[src/rtl/timer_arb_if.sv]
// Request/grant bundle between the requesters and the shared-timebase arbiter.
interface timer_arb_if;
  logic [3:0]  req;
  logic [31:0] dly;
  logic [3:0]  gnt;
  logic [3:0]  done;
  logic        busy;
  logic        tick;

  // Requester side drives requests and delays, observes grant/completion.
  modport master (
    output req, dly,
    input  gnt, done, busy, tick
  );

  // Arbiter side.
  modport slave (
    input  req, dly,
    output gnt, done, busy, tick
  );
endinterface

[src/rtl/timer_arb.sv]
// Round-robin arbiter granting one of four requesters a prescaled timebase
// for a requested number of ticks, then pulsing done to that requester.
module timer_arb #(
  parameter int unsigned DIV = 25000000,
  parameter int unsigned CW  = 25
) (
  input  logic        ck,
  input  logic        rst,
  timer_arb_if.slave  bus
);

  localparam logic [CW-1:0] PMAX = CW'(DIV - 1);

  typedef enum logic [1:0] {
    IDLE = 2'd0,
    RUN  = 2'd1,
    DONE = 2'd2
  } state_t;

  state_t        state_q, state_d;
  logic [1:0]    win_q, win_d;
  logic [1:0]    last_q, last_d;
  logic [7:0]    rem_q, rem_d;
  logic [CW-1:0] pre_q, pre_d;
  logic [3:0]    gnt_q, gnt_d;
  logic [3:0]    done_q, done_d;
  logic          busy_q, busy_d;
  logic          tick_q, tick_d;

  logic [1:0]    sel;
  logic [1:0]    idx;
  logic          found;
  logic [7:0]    sel_dly;

  assign bus.gnt  = gnt_q;
  assign bus.done = done_q;
  assign bus.busy = busy_q;
  assign bus.tick = tick_q;

  // Round-robin pick: first active request after the last granted index.
  always_comb begin
    sel   = '0;
    idx   = '0;
    found = 1'b0;
    for (int i = 1; i <= 4; i++) begin
      idx = last_q + 2'(i);
      if (!found && bus.req[idx]) begin
        sel   = idx;
        found = 1'b1;
      end
    end
    sel_dly = bus.dly[{sel, 3'b000} +: 8];
  end

  // State and datapath registers, including the registered outputs.
  always_ff @(posedge ck or posedge rst) begin
    if (rst) begin
      state_q <= IDLE;
      win_q   <= '0;
      last_q  <= 2'd3;
      rem_q   <= '0;
      pre_q   <= '0;
      gnt_q   <= '0;
      done_q  <= '0;
      busy_q  <= 1'b0;
      tick_q  <= 1'b0;
    end else begin
      state_q <= state_d;
      win_q   <= win_d;
      last_q  <= last_d;
      rem_q   <= rem_d;
      pre_q   <= pre_d;
      gnt_q   <= gnt_d;
      done_q  <= done_d;
      busy_q  <= busy_d;
      tick_q  <= tick_d;
    end
  end

  // Next state: arbitration, prescaler/remaining-tick counting, abort.
  always_comb begin
    state_d = state_q;
    win_d   = win_q;
    last_d  = last_q;
    rem_d   = rem_q;
    pre_d   = pre_q;
    unique case (state_q)
      IDLE: begin
        pre_d = '0;
        if (found) begin
          win_d   = sel;
          rem_d   = sel_dly;
          state_d = (sel_dly != 8'd0) ? RUN : DONE;
        end
      end
      RUN: begin
        if (!bus.req[win_q]) begin
          // Requester withdrew: release the timebase without completion.
          state_d = IDLE;
          last_d  = win_q;
          pre_d   = '0;
        end else if (pre_q == PMAX) begin
          pre_d = '0;
          rem_d = rem_q - 8'd1;
          if (rem_q == 8'd1) begin
            state_d = DONE;
          end
        end else begin
          pre_d = pre_q + CW'(1);
        end
      end
      DONE: begin
        state_d = IDLE;
        last_d  = win_q;
      end
      default: begin
        state_d = IDLE;
      end
    endcase
  end

  // Output decode from the upcoming state so outputs register in step with it.
  always_comb begin
    gnt_d  = '0;
    done_d = '0;
    busy_d = (state_d != IDLE);
    tick_d = 1'b0;
    if (state_d == RUN) begin
      gnt_d  = 4'b0001 << win_d;
      tick_d = (pre_d == PMAX);
    end
    if (state_d == DONE) begin
      done_d = 4'b0001 << win_d;
    end
  end

endmodule

[src/flat_wrapper.sv]
// flat-port wrapper written by rule: the top's interface ports become plain ports
module timer_arb_flat 
#(
  parameter int unsigned DIV = 25000000,
  parameter int unsigned CW  = 25
)
  (ck, rst, bus_req, bus_dly, bus_gnt, bus_done, bus_busy, bus_tick);
  timer_arb_if bus_i ();
  input  logic ck;
  input  logic rst;
  input wire logic [$bits(bus_i.req)-1:0] bus_req;
  input wire logic [$bits(bus_i.dly)-1:0] bus_dly;
  output wire logic [$bits(bus_i.gnt)-1:0] bus_gnt;
  output wire logic [$bits(bus_i.done)-1:0] bus_done;
  output wire logic [$bits(bus_i.busy)-1:0] bus_busy;
  output wire logic [$bits(bus_i.tick)-1:0] bus_tick;
  assign bus_i.req = bus_req;
  assign bus_i.dly = bus_dly;
  assign bus_gnt = bus_i.gnt;
  assign bus_done = bus_i.done;
  assign bus_busy = bus_i.busy;
  assign bus_tick = bus_i.tick;
  timer_arb #(.DIV(DIV), .CW(CW)) u_core (.ck(ck), .rst(rst), .bus(bus_i));
endmodule
[config.mk]
export PLATFORM = ihp-sg13g2
export DESIGN_NAME = timer_arb_flat
export DESIGN_NICKNAME = d
export VERILOG_FILES = /design/src/rtl/timer_arb_if.sv /design/src/rtl/timer_arb.sv /design/src/flat_wrapper.sv
export SDC_FILE = /design/constraint.sdc
export NUM_CORES = 1
export LEC_CHECK = 0
export CAP_MARGIN = 10
export CORE_UTILIZATION = 30
export CTS_CLUSTER_DIAMETER = 50
export DETAILED_ROUTE_END_ITERATION = 6
export DONT_BUFFER_PORTS = 1
export HOLD_SLACK_MARGIN = 0.1
export PLACE_DENSITY = 0.54
export SLEW_MARGIN = 0
export SYNTH_ARGS = -nofsm -noshare
export SYNTH_HDL_FRONTEND = slang
export SYNTH_SLANG_ARGS = --single-unit
[constraint.sdc]
create_clock -name ck -period 2.2 [get_ports ck]
set_input_delay 0 -clock ck [delete_from_list [all_inputs] [get_ports ck]]
set_output_delay 0 -clock ck [all_outputs]
set_load 0.005 [all_outputs]
==> impl_results.html, run 1 <==
<table>
<tr><th>Metric</th><th>Value</th></tr>
<tr><th colspan="2">Clock tree</th></tr>
<tr><td>CTS max path bufs</td><td>2</td></tr>
<tr><td>Clock network latency to the later pin of the worst-skew pair</td><td>0.24 ns</td></tr>
<tr><td>Sink count of the clock tree</td><td>a little under 50</td></tr>
<tr><td>Number of H-tree levels</td><td>3</td></tr>
<tr><td>Total clock buffers created by CTS</td><td>9</td></tr>
<tr><td>Clock tree from TritonCTS</td><td>done</td></tr>
<tr><td>Root Driver</td><td>sg13g2_buf_4</td></tr>
<tr><td>Post-cts sizing count</td><td>0</td></tr>
<tr><td>Register clock-pin slew on the reported worst setup and hold paths</td><td>0.05 ns</td></tr>
<tr><th colspan="2">Setup path</th></tr>
<tr><td>CP endpoint kind</td><td>register</td></tr>
<tr><td>Critical path's largest stage delay</td><td>roughly 0.38 ns</td></tr>
<tr><td>Crit-path max FO</td><td>8</td></tr>
<tr><td>Crit path buf inv count</td><td>3</td></tr>
<tr><td>Critical-path top delay cell</td><td>sg13g2_dlygate4sd3_1</td></tr>
<tr><td>Startpoint types</td><td>register</td></tr>
<tr><td>Kind of cell with the highest combined delay on the critical path</td><td>buffers and inverters</td></tr>
<tr><td>Required time of the critical path</td><td>roughly 2.3 ns</td></tr>
<tr><td>Worst Path Arrival</td><td>2.00 ns</td></tr>
<tr><td>CP Class</td><td>register to register</td></tr>
<tr><td>Critical Path, Cell by Cell</td><td>nand2b_1 -&gt; a21oi_1 -&gt; o21ai_1 -&gt; buf_1 -&gt; buf_1 -&gt; mux4_1 -&gt; dlygate4sd3_1 -&gt; a21oi_1 -&gt; o21ai_1</td></tr>
<tr><th colspan="2">Yosys</th></tr>
<tr><td>Library cells used by synthesis</td><td>36</td></tr>
<tr><td>Part of the Yosys area used for sequential elements</td><td>43.8%</td></tr>
<tr><td>Top cell types by occurrence after synthesis</td><td>sg13g2_dfrbpq_1, sg13g2_o21ai_1, sg13g2_nand2_1</td></tr>
<tr><td>Post-Synthesis Mean Instance Area</td><td>around 16 um2</td></tr>
<tr><td>Commonest register cell after synthesis</td><td>sg13g2_dfrbpq_1</td></tr>
<tr><td>Cell count after synthesis</td><td>around 340</td></tr>
<tr><td>Register bit total from synthesis</td><td>49</td></tr>
<tr><td>Area share of the largest cell type after synthesis</td><td>between 40% and 50%</td></tr>
<tr><td>Ys Warns</td><td>1</td></tr>
<tr><td>Number of nets produced by synthesis</td><td>between 300 and 400</td></tr>
<tr><td>Area of the mapped netlist</td><td>5490 um2</td></tr>
<tr><td>Count leader, synth</td><td>sg13g2_dfrbpq_1</td></tr>
<tr><td>Dominant cells by area after synthesis</td><td>sg13g2_dfrbpq_1, sg13g2_mux4_1, sg13g2_o21ai_1, sg13g2_nand2_1, sg13g2_a21oi_1</td></tr>
<tr><td>Library cell occupying the most area in the post-synthesis netlist</td><td>sg13g2_dfrbpq_1</td></tr>
<tr><th colspan="2">Floorplanning</th></tr>
<tr><td>Number of I/O pins</td><td>48</td></tr>
<tr><td>Number of core rows</td><td>35</td></tr>
<tr><td>Number of well taps</td><td>0</td></tr>
<tr><td>Total core area</td><td>17,800 um2</td></tr>
<tr><td>Die Span Y</td><td>about 170 um</td></tr>
<tr><td>Floorplan die area</td><td>29,000 um2</td></tr>
<tr><td>Starting Density</td><td>30.7%</td></tr>
<tr><td>X dimension of the die</td><td>170 um</td></tr>
<tr><th colspan="2">Power</th></tr>
<tr><td>Worst vdd ir</td><td>slightly above 0.004 V</td></tr>
<tr><td>Power per cell area</td><td>around 480 nW/um2</td></tr>
<tr><td>Total design power</td><td>between 2 and 3 mW</td></tr>
<tr><td>Standby leakage power</td><td>roughly 770 nW</td></tr>
<tr><th colspan="2">Timing</th></tr>
<tr><td>Slew at the pin closest to its max-slew limit</td><td>0.305 ns</td></tr>
<tr><td>Number of max-fanout violations in the final report</td><td>0</td></tr>
<tr><td>Final count of negative-setup-slack endpoints</td><td>0</td></tr>
<tr><td>Fin. max-slew vios</td><td>0</td></tr>
<tr><td>Period utilisation layout</td><td>between 80% and 90%</td></tr>
<tr><td>Max frequency</td><td>~530 MHz</td></tr>
<tr><td>Total negative slack</td><td>0 ns</td></tr>
<tr><td>Worst-case headroom to the max-slew limit</td><td>approximately 90%</td></tr>
<tr><td>Number of endpoints with negative hold slack in the final report</td><td>0</td></tr>
<tr><td>Worst Setup Slack, final</td><td>approximately 0.32 ns</td></tr>
<tr><td>Final min period</td><td>1.88 ns</td></tr>
<tr><td>Setup repair after global routing missed its margin</td><td>no</td></tr>
<tr><td>Final setup skew</td><td>0.00660 ns</td></tr>
<tr><th colspan="2">Global route</th></tr>
<tr><td>Number of antenna violations at the first check in global routing</td><td>0</td></tr>
<tr><td>Maximum number of pins on one net before global-route repair</td><td>9</td></tr>
<tr><td>Vias in the first global route</td><td>between 2,000 and 3,000</td></tr>
<tr><td>Wire length of the first global-routing pass</td><td>between 15 and 20 mm</td></tr>
<tr><td>Residual overflow from global routing</td><td>0</td></tr>
<tr><td>Overall track demand over capacity in global routing</td><td>roughly 5.5%</td></tr>
<tr><th colspan="2">Route</th></tr>
<tr><td>Vias after detailed routing</td><td>approximately 2,700</td></tr>
<tr><td>DRC violation count after routing</td><td>0</td></tr>
<tr><td>Residual antenna-violating net count after detailed routing</td><td>0</td></tr>
<tr><td>Total length of routed Metal3 wires</td><td>5.26 mm</td></tr>
<tr><td>Total length of routed Metal4 wires</td><td>around 270 um</td></tr>
<tr><td>Number of DRC violations after detailed-routing iteration 0</td><td>roughly 140</td></tr>
<tr><td>1st-pass router iterations</td><td>4</td></tr>
<tr><td>Overall routed net length</td><td>roughly 11 mm</td></tr>
<tr><td>Routed length per instance</td><td>29.2 um</td></tr>
<tr><td>Vias per Instance</td><td>a little over 7</td></tr>
<tr><td>DRT Metal2 WL</td><td>~5.6 mm</td></tr>
<tr><th colspan="2">Layout</th></tr>
<tr><td>Total number of nets in the final design</td><td>around 410</td></tr>
<tr><td>Antenna cells</td><td>0</td></tr>
<tr><td>Share of final-layout standard cells stronger than drive strength 1</td><td>6.58%</td></tr>
<tr><td>Area Overhead vs Synth</td><td>6.51%</td></tr>
<tr><th colspan="2">Worst hold path</th></tr>
<tr><td>Classification of the worst-slack hold path</td><td>input port to register</td></tr>
<tr><th colspan="2">Flow run</th></tr>
<tr><td>Max-capacitance violation count</td><td>0</td></tr>
<tr><th colspan="2">Place</th></tr>
<tr><td>Worst setup timing slack at the placement stage</td><td>between 0.3 and 0.4 ns</td></tr>
<tr><td>Buffers on Ports</td><td>0</td></tr>
<tr><td>Final RePlAce weighted congestion</td><td>around 0.6</td></tr>
<tr><td>Placed wire-length estimate</td><td>roughly 8.6 mm</td></tr>
<tr><th colspan="2">Run status</th></tr>
<tr><td>Status</td><td>completed</td></tr>
</table>
layer usage:
metal	GRT usage, %	up-vias	part of all wire [%]
Metal5	0	-	0
Metal4	0.0472	0	2.4
Metal3	9.05	65	47
Metal2	13.3	1255	50
Metal1	-	1366	-
sequential cells by signal (all words and copies together) (netlist names):
name	cells
u_core.bus.tick	1
u_core.bus.busy	1
u_core.bus.done	4
u_core.last_q	2
u_core.pre_q	25
u_core.win_q	2
u_core.bus.gnt	4
u_core.state_q	2
u_core.rem_q	8
final timing paths:
check / from / end / slack, ns / cells past startpoint
max: u_core.last_q[1]$_DFFE_PP1P_ / u_core.rem_q[1]$_DFFE_PP0P_ / 0.32 / 9
min: bus_dly[11] / u_core.rem_q[3]$_DFFE_PP0P_ / 0.12 / 3
max reg2reg: u_core.last_q[1]$_DFFE_PP1P_ / u_core.rem_q[1]$_DFFE_PP0P_ / 0.32 / 9
min reg2reg: u_core.win_q[1]$_DFF_PP0_ / u_core.last_q[1]$_DFFE_PP1P_ / 0.31 / 1
max in group asynchronous: rst / u_core.rem_q[4]$_DFFE_PP0P_ / 1.13 / 5
min in group asynchronous: rst / u_core.pre_q[23]$_DFF_PP0_ / 0.35 / 2
where the power goes:
| group | internal [mW] | switching, mW |
|---|---|---|
| registers | 1.43 | 0.0948 |
| logic | 0.428 | 0.495 |
| clock network | 0.161 | 0.209 |
| total | 2.02 | 0.799 |
metrics by stage:
stage	util, %	std cells	hold slack (ns)	area, um2
final	32.8	380	0.121	5840
after global routing	32.8	380	0.119	5840
after CTS	32.7	378	0.110	5830
after detailed placement	31.2	356	0.166	5560
after global placement	31.2	356	0.168	5560
after floorplan	-	341	0.155	5490
cell type report:
type | instances | area [um2]
Inverter | 18 | 99.8
Fill cell | 1170 | 12000
Clock buffer | 9 | 131
Timing Repair Buffer | 34 | 307
Clock inverter | 7 | 38.1
Multi-Input combinational cell | 263 | 2870
Sequential cell | 49 | 2400
placed cells by master (no fill, tap or decap), drive strengths merged:
| master | count |
|---|---|
| or4 | 1 |
| mux4 | 10 |
| nor2b | 7 |
| mux2 | 4 |
| nor4 | 14 |
| nand2b | 7 |
| dfrbpq | 49 |
| nand2 | 36 |
| inv | 25 |
| and4 | 7 |
| nor3 | 14 |
| nand4 | 12 |
| a221oi | 2 |
| a21o | 11 |
| or2 | 8 |
| nor2 | 17 |
| and3 | 3 |
| xnor2 | 1 |
| a22oi | 6 |
| o21ai | 42 |
| nand3b | 3 |
| buf | 37 |
| a21oi | 22 |
| and2 | 19 |
| dlygate4sd3 | 6 |
| nand3 | 17 |
what timing repair did:
item | CTS | global route
setup buffers | 0 | 2
hold endpoints to repair | 5 | 0
hold buffers | 6 | 0
setup endpoints to repair | 0 | 1
worst min-delay path, stage by stage:
cell and delay [ns]:
sg13g2_mux4_1 0.14, sg13g2_o21ai_1 0.06, sg13g2_a22oi_1 0.08
cells by family (layout without fill, tap and decap cells):
group	Yosys count	count (layout)	synth area share (%)
compound gates	83	83	14.9
flops	49	49	43.8
buf+inv	29	68	3.97
mux	14	14	8.30
xor+xnor	1	1	0.265
simple gates	165	165	28.8
Note: power is estimated with default switching activity, not from simulation.
==> inputs of run 2 (changes only) <==
--- a/config.mk
+++ b/config.mk
@@ -6,12 +6,15 @@
 export NUM_CORES = 1
 export LEC_CHECK = 0
 export CAP_MARGIN = 10
+export CELL_PAD_IN_SITES_DETAIL_PLACEMENT = 1
+export CELL_PAD_IN_SITES_GLOBAL_PLACEMENT = 2
+export CORE_MARGIN = 24
 export CORE_UTILIZATION = 30
 export CTS_CLUSTER_DIAMETER = 50
 export DETAILED_ROUTE_END_ITERATION = 6
 export DONT_BUFFER_PORTS = 1
 export HOLD_SLACK_MARGIN = 0.1
-export PLACE_DENSITY = 0.54
+export PLACE_DENSITY = 0.72
 export SLEW_MARGIN = 0
 export SYNTH_ARGS = -nofsm -noshare
 export SYNTH_HDL_FRONTEND = slang
==> impl_results.html, run 2 (synthesized netlist as in run 1, its figures left out) <==
<table>
<tr><th>Metric</th><th>Value</th></tr>
<tr><th colspan="2">Clock tree</th></tr>
<tr><td>CTS max path bufs</td><td>2 (unchanged)</td></tr>
<tr><td>Sink count of the clock tree</td><td>49 (unchanged)</td></tr>
<tr><td>Register clock-pin slew on the reported worst setup and hold paths</td><td>0.05 ns (about the same)</td></tr>
<tr><td>Post-CTS setup buffer count</td><td>0 (unchanged)</td></tr>
<tr><td>Clock tree from TritonCTS</td><td>done (unchanged)</td></tr>
<tr><td>Total clock buffers created by CTS</td><td>9 (unchanged)</td></tr>
<tr><td>Number of H-tree levels</td><td>3 (unchanged)</td></tr>
<tr><td>Root Driver</td><td>sg13g2_buf_4 (unchanged)</td></tr>
<tr><td>Clock network latency to the later pin of the worst-skew pair</td><td>0.24 ns (about the same)</td></tr>
<tr><th colspan="2">Layout</th></tr>
<tr><td>Share of final-layout standard cells stronger than drive strength 1</td><td>6.65% (was 6.58%)</td></tr>
<tr><td>Total number of nets in the final design</td><td>409 (was 413)</td></tr>
<tr><td>Number of flip-flops under the largest register name</td><td>25 (unchanged)</td></tr>
<tr><td>Most used cells in the layout excluding fill and tap cells</td><td>sg13g2_dfrbpq_1, sg13g2_o21ai_1, sg13g2_nand2_1, sg13g2_inv_1 (was sg13g2_dfrbpq_1, sg13g2_o21ai_1, sg13g2_nand2_1, sg13g2_buf_1, sg13g2_inv_1)</td></tr>
<tr><td>Registers with the highest flip-flop counts</td><td>u_core.pre_q x25, u_core.rem_q x8 (unchanged)</td></tr>
<tr><td>Most common cell after layout, fill and taps aside</td><td>sg13g2_dfrbpq_1 (unchanged)</td></tr>
<tr><td>Area Overhead vs Synth</td><td>5.99% (was 6.51%)</td></tr>
<tr><td>Layout Cell Area excl Fill</td><td>5820 um2 (was 5840 um2)</td></tr>
<tr><td>Antenna cells</td><td>0 (unchanged)</td></tr>
<tr><td>Largest register by flop count</td><td>u_core.pre_q (unchanged)</td></tr>
<tr><th colspan="2">Route</th></tr>
<tr><td>Number of DRC violations after detailed-routing iteration 0</td><td>115 (was 143)</td></tr>
<tr><td>1st-pass router iterations</td><td>4 (unchanged)</td></tr>
<tr><td>Routed length per instance</td><td>32.3 um (was 29.2 um)</td></tr>
<tr><td>Overall routed net length</td><td>12.1 mm (was 11.1 mm)</td></tr>
<tr><td>Vias per Instance</td><td>7.14 (was 7.07)</td></tr>
<tr><td>Residual antenna-violating net count after detailed routing</td><td>0 (unchanged)</td></tr>
<tr><td>DRC violation count after routing</td><td>0 (unchanged)</td></tr>
<tr><td>Vias after detailed routing</td><td>2,684 (was 2,686)</td></tr>
<tr><th colspan="2">Setup path</th></tr>
<tr><td>Critical-path top delay cell</td><td>sg13g2_dlygate4sd3_1 (unchanged)</td></tr>
<tr><td>R2R Path Start</td><td>u_core.pre_q[11]$_DFF_PP0_ (was u_core.last_q[1]$_DFFE_PP1P_)</td></tr>
<tr><td>Critical path's largest stage delay</td><td>0.40 ns (was 0.38 ns)</td></tr>
<tr><td>Most frequent cell on the critical path</td><td>sg13g2_nand4_1</td></tr>
<tr><td>CP Launch Point</td><td>u_core.pre_q[11]$_DFF_PP0_ (was u_core.last_q[1]$_DFFE_PP1P_)</td></tr>
<tr><td>Critical Path, Cell by Cell</td><td>nand4_1 -&gt; nor2_1 -&gt; nand4_1 -&gt; nand2_1 -&gt; nand2_2 -&gt; nor3_1 -&gt; a221oi_1 -&gt; dlygate4sd3_1 -&gt; inv_1 (was nand2b_1 -&gt; a21oi_1 -&gt; o21ai_1 -&gt; buf_1 -&gt; buf_1 -&gt; mux4_1 -&gt; dlygate4sd3_1 -&gt; a21oi_1 -&gt; o21ai_1)</td></tr>
<tr><td>Worst R2R Path Depth</td><td>9 (unchanged)</td></tr>
<tr><td>Required time of the critical path</td><td>2.33 ns (was 2.32 ns)</td></tr>
<tr><td>Crit-path max FO</td><td>7 (was 8)</td></tr>
<tr><td>Crit path buf inv count</td><td>2 (was 3)</td></tr>
<tr><td>Kind of cell with the highest combined delay on the critical path</td><td>simple AND/OR/NAND/NOR gates (was buffers and inverters)</td></tr>
<tr><td>Destination of the worst register-to-register timing path</td><td>u_core.rem_q[0]$_DFFE_PP0P_ (was u_core.rem_q[1]$_DFFE_PP0P_)</td></tr>
<tr><td>CP endpoint kind</td><td>register (unchanged)</td></tr>
<tr><td>CP Class</td><td>register to register (unchanged)</td></tr>
<tr><td>Slack of the worst reg-to-reg path</td><td>0.28 ns (was 0.32 ns)</td></tr>
<tr><td>Startpoint types</td><td>register (unchanged)</td></tr>
<tr><td>Worst Path Arrival</td><td>2.04 ns (was 2.00 ns)</td></tr>
<tr><th colspan="2">Timing</th></tr>
<tr><td>Number of max-fanout violations in the final report</td><td>0 (unchanged)</td></tr>
<tr><td>Worst-case headroom to the max-slew limit</td><td>87.3% (was 87.8%)</td></tr>
<tr><td>Max frequency</td><td>522 MHz (was 533 MHz)</td></tr>
<tr><td>Final min period</td><td>1.92 ns (was 1.88 ns)</td></tr>
<tr><td>Fin. max-slew vios</td><td>0 (unchanged)</td></tr>
<tr><td>Number of endpoints with negative hold slack in the final report</td><td>0 (unchanged)</td></tr>
<tr><td>Final count of negative-setup-slack endpoints</td><td>0 (unchanged)</td></tr>
<tr><td>Period utilisation layout</td><td>87.1% (was 85.3%)</td></tr>
<tr><td>Total negative slack</td><td>0 ns (unchanged)</td></tr>
<tr><td>Slew at the pin closest to its max-slew limit</td><td>0.319 ns (was 0.305 ns)</td></tr>
<tr><td>Final setup skew</td><td>0.00566 ns (was 0.00660 ns)</td></tr>
<tr><td>Setup repair after global routing missed its margin</td><td>no (unchanged)</td></tr>
<tr><th colspan="2">Global route</th></tr>
<tr><td>Vias in the first global route</td><td>2,914 (was 2,723)</td></tr>
<tr><td>Residual overflow from global routing</td><td>0 (unchanged)</td></tr>
<tr><td>Number of antenna violations at the first check in global routing</td><td>0 (unchanged)</td></tr>
<tr><td>Maximum number of pins on one net before global-route repair</td><td>9 (unchanged)</td></tr>
<tr><td>Overall track demand over capacity in global routing</td><td>5.13% (was 5.49%)</td></tr>
<tr><td>Wire length of the first global-routing pass</td><td>19.5 mm (was 17.9 mm)</td></tr>
<tr><th colspan="2">Place</th></tr>
<tr><td>Buffers on Ports</td><td>0 (unchanged)</td></tr>
<tr><td>Placed Area</td><td>5550 um2 (was 5560 um2)</td></tr>
<tr><td>Placed wire-length estimate</td><td>9.55 mm (was 8.62 mm)</td></tr>
<tr><td>Final RePlAce weighted congestion</td><td>0.609 (was 0.593)</td></tr>
<tr><th colspan="2">Floorplanning</th></tr>
<tr><td>X dimension of the die</td><td>183 um (was 170 um)</td></tr>
<tr><td>Number of core rows</td><td>35 (unchanged)</td></tr>
<tr><td>Die Span Y</td><td>183 um (was 170 um)</td></tr>
<tr><td>Number of well taps</td><td>0 (unchanged)</td></tr>
<tr><td>Number of I/O pins</td><td>48 (unchanged)</td></tr>
<tr><td>Total core area</td><td>17,800 um2 (unchanged)</td></tr>
<tr><td>Floorplan die area</td><td>33,600 um2 (was 29,000 um2)</td></tr>
<tr><td>Starting Density</td><td>30.7% (unchanged)</td></tr>
<tr><th colspan="2">Power</th></tr>
<tr><td>Power per cell area</td><td>488 nW/um2 (was 482 nW/um2)</td></tr>
<tr><td>Net Sw Frac</td><td>28.9% (was 28.3%)</td></tr>
<tr><td>Switching component of the power</td><td>820 uW (was 799 uW)</td></tr>
<tr><td>Internal</td><td>2.02 mW (about the same)</td></tr>
<tr><td>Combinational cell fraction of total power</td><td>32.7% (about the same)</td></tr>
<tr><td>Standby leakage power</td><td>739 nW (was 769 nW)</td></tr>
<tr><td>Clock network power share</td><td>13.4% (was 13.1%)</td></tr>
<tr><td>Sequential group share of total power</td><td>53.9% (was 54.1%)</td></tr>
<tr><td>Worst vdd ir</td><td>0.00400 V (was 0.00410 V)</td></tr>
<tr><th colspan="2">Worst hold path</th></tr>
<tr><td>Classification of the worst-slack hold path</td><td>input port to register (unchanged)</td></tr>
<tr><td>Hold wc startpoint</td><td>bus_dly[11] (unchanged)</td></tr>
<tr><td>Worst min-delay path endpoint</td><td>u_core.rem_q[3]$_DFFE_PP0P_ (unchanged)</td></tr>
<tr><td>Depth of the worst hold-timing path</td><td>3 (unchanged)</td></tr>
<tr><th colspan="2">Flow run</th></tr>
<tr><td>Max-capacitance violation count</td><td>0 (unchanged)</td></tr>
<tr><th colspan="2">Run status</th></tr>
<tr><td>Status</td><td>completed (unchanged)</td></tr>
</table>
==> run 2: metal layers <==
metal | track usage (%) | vias up | wire [um]
Metal1 | - | 1361 | -
Metal2 | 12.1 | 1288 | 5980
Metal3 | 8.76 | 35 | 5950
Metal4 | 0 | 0 | 210
Metal5 | 0 | - | 0
==> run 2: area by class of cell <==
| cell class | instances | area (um2) |
|---|---|---|
| Clock inverter | 7 | 38.1 |
| Sequential cell | 49 | 2400 |
| Clock buffer | 9 | 131 |
| Multi-Input combinational cell | 263 | 2870 |
| Inverter | 18 | 99.8 |
| Timing Repair Buffer | 30 | 278 |
| Fill cell | 1289 | 12000 |
==> run 2: worst reg2reg max path, stage delays in order, from the launching register on <==
cell	delay (ns)
sg13g2_dfrbpq_1	0.25
sg13g2_nand4_1	0.27
sg13g2_nor2_1	0.24
sg13g2_nand4_1	0.23
sg13g2_nand2_1	0.12
sg13g2_nand2_2	0.10
sg13g2_nor3_1	0.11
sg13g2_a221oi_1	0.06
sg13g2_dlygate4sd3_1	0.40
sg13g2_inv_1	0.03
==> run 2: worst max-delay path by stage <==
stage	to	slack (ns)	cells after the start
2_1_floorplan	u_core.bus.tick$_DFF_PP0_	0.66	9
5_1_grt	u_core.bus.tick$_DFF_PP0_	0.12	9
6_report	u_core.rem_q[0]$_DFFE_PP0P_	0.28	9
3_3_place_gp	u_core.bus.tick$_DFF_PP0_	0.33	9
4_1_cts	u_core.bus.tick$_DFF_PP0_	0.32	9
3_5_place_dp	u_core.bus.tick$_DFF_PP0_	0.34	9
==> run 2: metrics by stage <==
step	hold slack (ns)	setup slack [ns]	util [%]	power, mW	instances
3_3_place_gp	0.173	0.334	31.1	2.44	354
2_1_floorplan	0.155	0.659	-	2.25	341
3_5_place_dp	0.172	0.345	31.1	2.46	354
5_1_grt	0.125	0.120	32.6	3.02	376
4_1_cts	0.125	0.317	32.6	2.86	376
6_report	0.128	0.283	32.6	2.84	376
==> run 2: power groups by stage <==
stage	registers [mW]	logic, mW	clock network, mW
after floorplan	1.51	0.736	0
after global placement	1.55	0.887	0
after detailed placement	1.55	0.906	0
after CTS	1.53	0.936	0.393
after global routing	1.55	1.04	0.429
final	1.53	0.928	0.381
==> run 2: timing repair <==
action,CTS,global route
resized for setup,0,0
endpoints found under the hold margin,8,0
hold buffers,6,0
endpoints found under the setup margin,0,0
==> inputs of run 3 (changes only) <==
--- a/config.mk
+++ b/config.mk
@@ -15,6 +15,7 @@
 export DONT_BUFFER_PORTS = 1
 export HOLD_SLACK_MARGIN = 0.1
 export PLACE_DENSITY = 0.72
+export SKIP_LAST_GASP = 1
 export SLEW_MARGIN = 0
 export SYNTH_ARGS = -nofsm -noshare
 export SYNTH_HDL_FRONTEND = slang
==> constraint.sdc (replaced) <==
create_clock -name ck -period 2.12 [get_ports ck]
set_input_delay 0 -clock ck [delete_from_list [all_inputs] [get_ports ck]]
set_output_delay 0 -clock ck [all_outputs]
set_load 0.005 [all_outputs]
==> impl_results.html, run 3 (synthesized netlist as in run 1, its figures left out) <==
<table>
<tr><th>Metric</th><th>Value</th></tr>
<tr><th colspan="2">Global route</th></tr>
<tr><td>Wire length of the first global-routing pass</td><td>19.0 mm (was 19.5 mm)</td></tr>
<tr><td>Number of antenna violations at the first check in global routing</td><td>0 (unchanged)</td></tr>
<tr><td>Vias in the first global route</td><td>2,853 (was 2,914)</td></tr>
<tr><td>Maximum number of pins on one net before global-route repair</td><td>9 (unchanged)</td></tr>
<tr><td>Overall track demand over capacity in global routing</td><td>4.93% (was 5.13%)</td></tr>
<tr><td>Residual overflow from global routing</td><td>0 (unchanged)</td></tr>
<tr><th colspan="2">Timing</th></tr>
<tr><td>Fin. max-slew vios</td><td>0 (unchanged)</td></tr>
<tr><td>Setup repair after global routing missed its margin</td><td>no (unchanged)</td></tr>
<tr><td>Number of endpoints with negative hold slack in the final report</td><td>0 (unchanged)</td></tr>
<tr><td>Period utilisation layout</td><td>89.2% (was 87.1%)</td></tr>
<tr><td>Number of max-fanout violations in the final report</td><td>0 (unchanged)</td></tr>
<tr><td>Total negative slack</td><td>0 ns (unchanged)</td></tr>
<tr><td>Final min period</td><td>1.89 ns (was 1.92 ns)</td></tr>
<tr><td>Final setup skew</td><td>0.00519 ns (was 0.00566 ns)</td></tr>
<tr><td>Worst-case headroom to the max-slew limit</td><td>86.9% (was 87.3%)</td></tr>
<tr><td>Max frequency</td><td>529 MHz (was 522 MHz)</td></tr>
<tr><td>Slew at the pin closest to its max-slew limit</td><td>0.328 ns (was 0.319 ns)</td></tr>
<tr><td>Final count of negative-setup-slack endpoints</td><td>0 (unchanged)</td></tr>
<tr><th colspan="2">Power</th></tr>
<tr><td>Standby leakage power</td><td>736 nW (was 739 nW)</td></tr>
<tr><td>Total design power</td><td>2.95 mW (was 2.84 mW)</td></tr>
<tr><td>Worst vdd ir</td><td>0.00684 V (was 0.00400 V)</td></tr>
<tr><td>Power per cell area</td><td>503 nW/um2 (was 488 nW/um2)</td></tr>
<tr><th colspan="2">Place</th></tr>
<tr><td>Buffers on Ports</td><td>0 (unchanged)</td></tr>
<tr><td>Final RePlAce weighted congestion</td><td>0.611 (was 0.609)</td></tr>
<tr><td>Placed wire-length estimate</td><td>9.58 mm (was 9.55 mm)</td></tr>
<tr><th colspan="2">Route</th></tr>
<tr><td>Vias per Instance</td><td>7.02 (was 7.14)</td></tr>
<tr><td>Routed length per instance</td><td>31.8 um (was 32.3 um)</td></tr>
<tr><td>Number of DRC violations after detailed-routing iteration 0</td><td>131 (was 115)</td></tr>
<tr><td>DRC violation count after routing</td><td>0 (unchanged)</td></tr>
<tr><td>Overall routed net length</td><td>12.1 mm (about the same)</td></tr>
<tr><td>Vias after detailed routing</td><td>2,661 (was 2,684)</td></tr>
<tr><td>Residual antenna-violating net count after detailed routing</td><td>0 (unchanged)</td></tr>
<tr><td>1st-pass router iterations</td><td>5 (was 4)</td></tr>
<tr><th colspan="2">Setup path</th></tr>
<tr><td>Worst Path Arrival</td><td>2.01 ns (was 2.04 ns)</td></tr>
<tr><td>CP endpoint kind</td><td>register (unchanged)</td></tr>
<tr><td>CP Class</td><td>register to register (unchanged)</td></tr>
<tr><td>Crit-path max FO</td><td>8 (was 7)</td></tr>
<tr><td>Startpoint types</td><td>register (unchanged)</td></tr>
<tr><td>Required time of the critical path</td><td>2.24 ns (was 2.33 ns)</td></tr>
<tr><th colspan="2">Floorplanning</th></tr>
<tr><td>X dimension of the die</td><td>183 um (unchanged)</td></tr>
<tr><td>Number of I/O pins</td><td>48 (unchanged)</td></tr>
<tr><td>Number of core rows</td><td>35 (unchanged)</td></tr>
<tr><td>Number of well taps</td><td>0 (unchanged)</td></tr>
<tr><td>Floorplan die area</td><td>33,600 um2 (unchanged)</td></tr>
<tr><td>Die Span Y</td><td>183 um (unchanged)</td></tr>
<tr><td>Total core area</td><td>17,800 um2 (unchanged)</td></tr>
<tr><td>Starting Density</td><td>30.7% (unchanged)</td></tr>
<tr><th colspan="2">Layout</th></tr>
<tr><td>Most used cells in the layout excluding fill and tap cells</td><td>sg13g2_dfrbpq_1, sg13g2_o21ai_1, sg13g2_nand2_1, sg13g2_inv_1, sg13g2_buf_1 (was sg13g2_dfrbpq_1, sg13g2_o21ai_1, sg13g2_nand2_1, sg13g2_inv_1)</td></tr>
<tr><td>Largest register by flop count</td><td>u_core.pre_q (unchanged)</td></tr>
<tr><td>Antenna cells</td><td>0 (unchanged)</td></tr>
<tr><td>Area Overhead vs Synth</td><td>6.85% (was 5.99%)</td></tr>
<tr><td>Number of flip-flops under the largest register name</td><td>25 (unchanged)</td></tr>
<tr><td>Most common cell after layout, fill and taps aside</td><td>sg13g2_dfrbpq_1 (unchanged)</td></tr>
<tr><td>Registers with the highest flip-flop counts</td><td>u_core.pre_q x25, u_core.rem_q x8 (unchanged)</td></tr>
<tr><td>Total number of nets in the final design</td><td>412 (was 409)</td></tr>
<tr><td>Share of final-layout standard cells stronger than drive strength 1</td><td>6.60% (was 6.65%)</td></tr>
<tr><th colspan="2">Worst hold path</th></tr>
<tr><td>Classification of the worst-slack hold path</td><td>input port to register (unchanged)</td></tr>
<tr><th colspan="2">Run status</th></tr>
<tr><td>Status</td><td>completed (unchanged)</td></tr>
<tr><th colspan="2">Clock tree</th></tr>
<tr><td>Total clock buffers created by CTS</td><td>9 (unchanged)</td></tr>
<tr><td>Register clock-pin slew on the reported worst setup and hold paths</td><td>0.05 ns (about the same)</td></tr>
<tr><td>Number of H-tree levels</td><td>3 (unchanged)</td></tr>
<tr><td>Root Driver</td><td>sg13g2_buf_4 (unchanged)</td></tr>
<tr><td>Clock network latency to the later pin of the worst-skew pair</td><td>0.23 ns (was 0.24 ns)</td></tr>
<tr><td>CTS max path bufs</td><td>2 (unchanged)</td></tr>
<tr><td>Clock tree from TritonCTS</td><td>done (unchanged)</td></tr>
<tr><td>Sink count of the clock tree</td><td>49 (unchanged)</td></tr>
<tr><th colspan="2">Flow run</th></tr>
<tr><td>Max-capacitance violation count</td><td>0 (unchanged)</td></tr>
</table>
run 3: cell count changes in the layout (fill, tap and decap cells not counted), sizes merged:
cell,change
buf,+3
run 3: per-layer routing:
layer	global-route usage (%)	part of all wire, %	wire (um)	up-vias
Metal4	0	1.6	194	0
Metal2	12.0	51	6160	1270
Metal1	-	-	-	1367
Metal5	0	0	0	-
Metal3	8.12	47	5710	24
run 3: power breakdown:
part | switching [mW] | total, mW | internal (mW)
clock network | 0.217 | 0.384 | 0.167
registers | 0.104 | 1.59 | 1.48
logic | 0.516 | 0.975 | 0.459
run 3: worst max-delay path, stage by stage, from the launching register on:
cell                  delay [ns]
sg13g2_dfrbpq_1             0.27
sg13g2_nand4_1              0.13
sg13g2_buf_4                0.12
sg13g2_nor3_1               0.20
sg13g2_nand4_1              0.22
sg13g2_nand2_1              0.12
sg13g2_nand2_2              0.13
sg13g2_a221oi_1             0.18
sg13g2_inv_1                0.05
sg13g2_dlygate4sd3_1        0.37
run 3: repair_timing:
item,in CTS,in global routing
setup buffers,0,2
hold buffers,4,2
setup endpoints to repair,0,4
resized for setup,0,1
endpoints found under the hold margin,6,1
run 3: layout make-up:
cell class	count	area, um2
Clock buffer	9	131
Timing Repair Buffer	33	325
Multi-Input combinational cell	263	2870
Fill cell	1291	12000
Clock inverter	7	38.1
Inverter	18	99.8
Sequential cell	49	2400
run 3: metrics by stage:
step	hold WS (ns)	cells	utilization (%)	cell area (um2)	worst slack (ns)
after floorplan	0.155	341	-	5490	0.579
after global routing	0.124	379	32.9	5860	0.0321
after detailed placement	0.168	355	31.2	5570	0.119
final	0.129	379	32.9	5860	0.229
after global placement	0.173	355	31.2	5570	0.107
after CTS	0.110	375	32.5	5800	0.0158
run 3: final timing paths:
path / from / to / slack (ns) / cells after the start
min reg2reg: u_core.win_q[1]$_DFF_PP0_ / u_core.last_q[1]$_DFFE_PP1P_ / 0.31 / 1
max reg2reg: u_core.pre_q[0]$_DFF_PP0_ / u_core.rem_q[0]$_DFFE_PP0P_ / 0.23 / 9
min in group asynchronous: rst / u_core.bus.done[0]$_DFF_PP0_ / 0.42 / 2
min: bus_dly[11] / u_core.rem_q[3]$_DFFE_PP0P_ / 0.13 / 3
max in group asynchronous: rst / u_core.pre_q[10]$_DFF_PP0_ / 1.16 / 4
max: u_core.pre_q[0]$_DFF_PP0_ / u_core.rem_q[0]$_DFFE_PP0P_ / 0.23 / 9
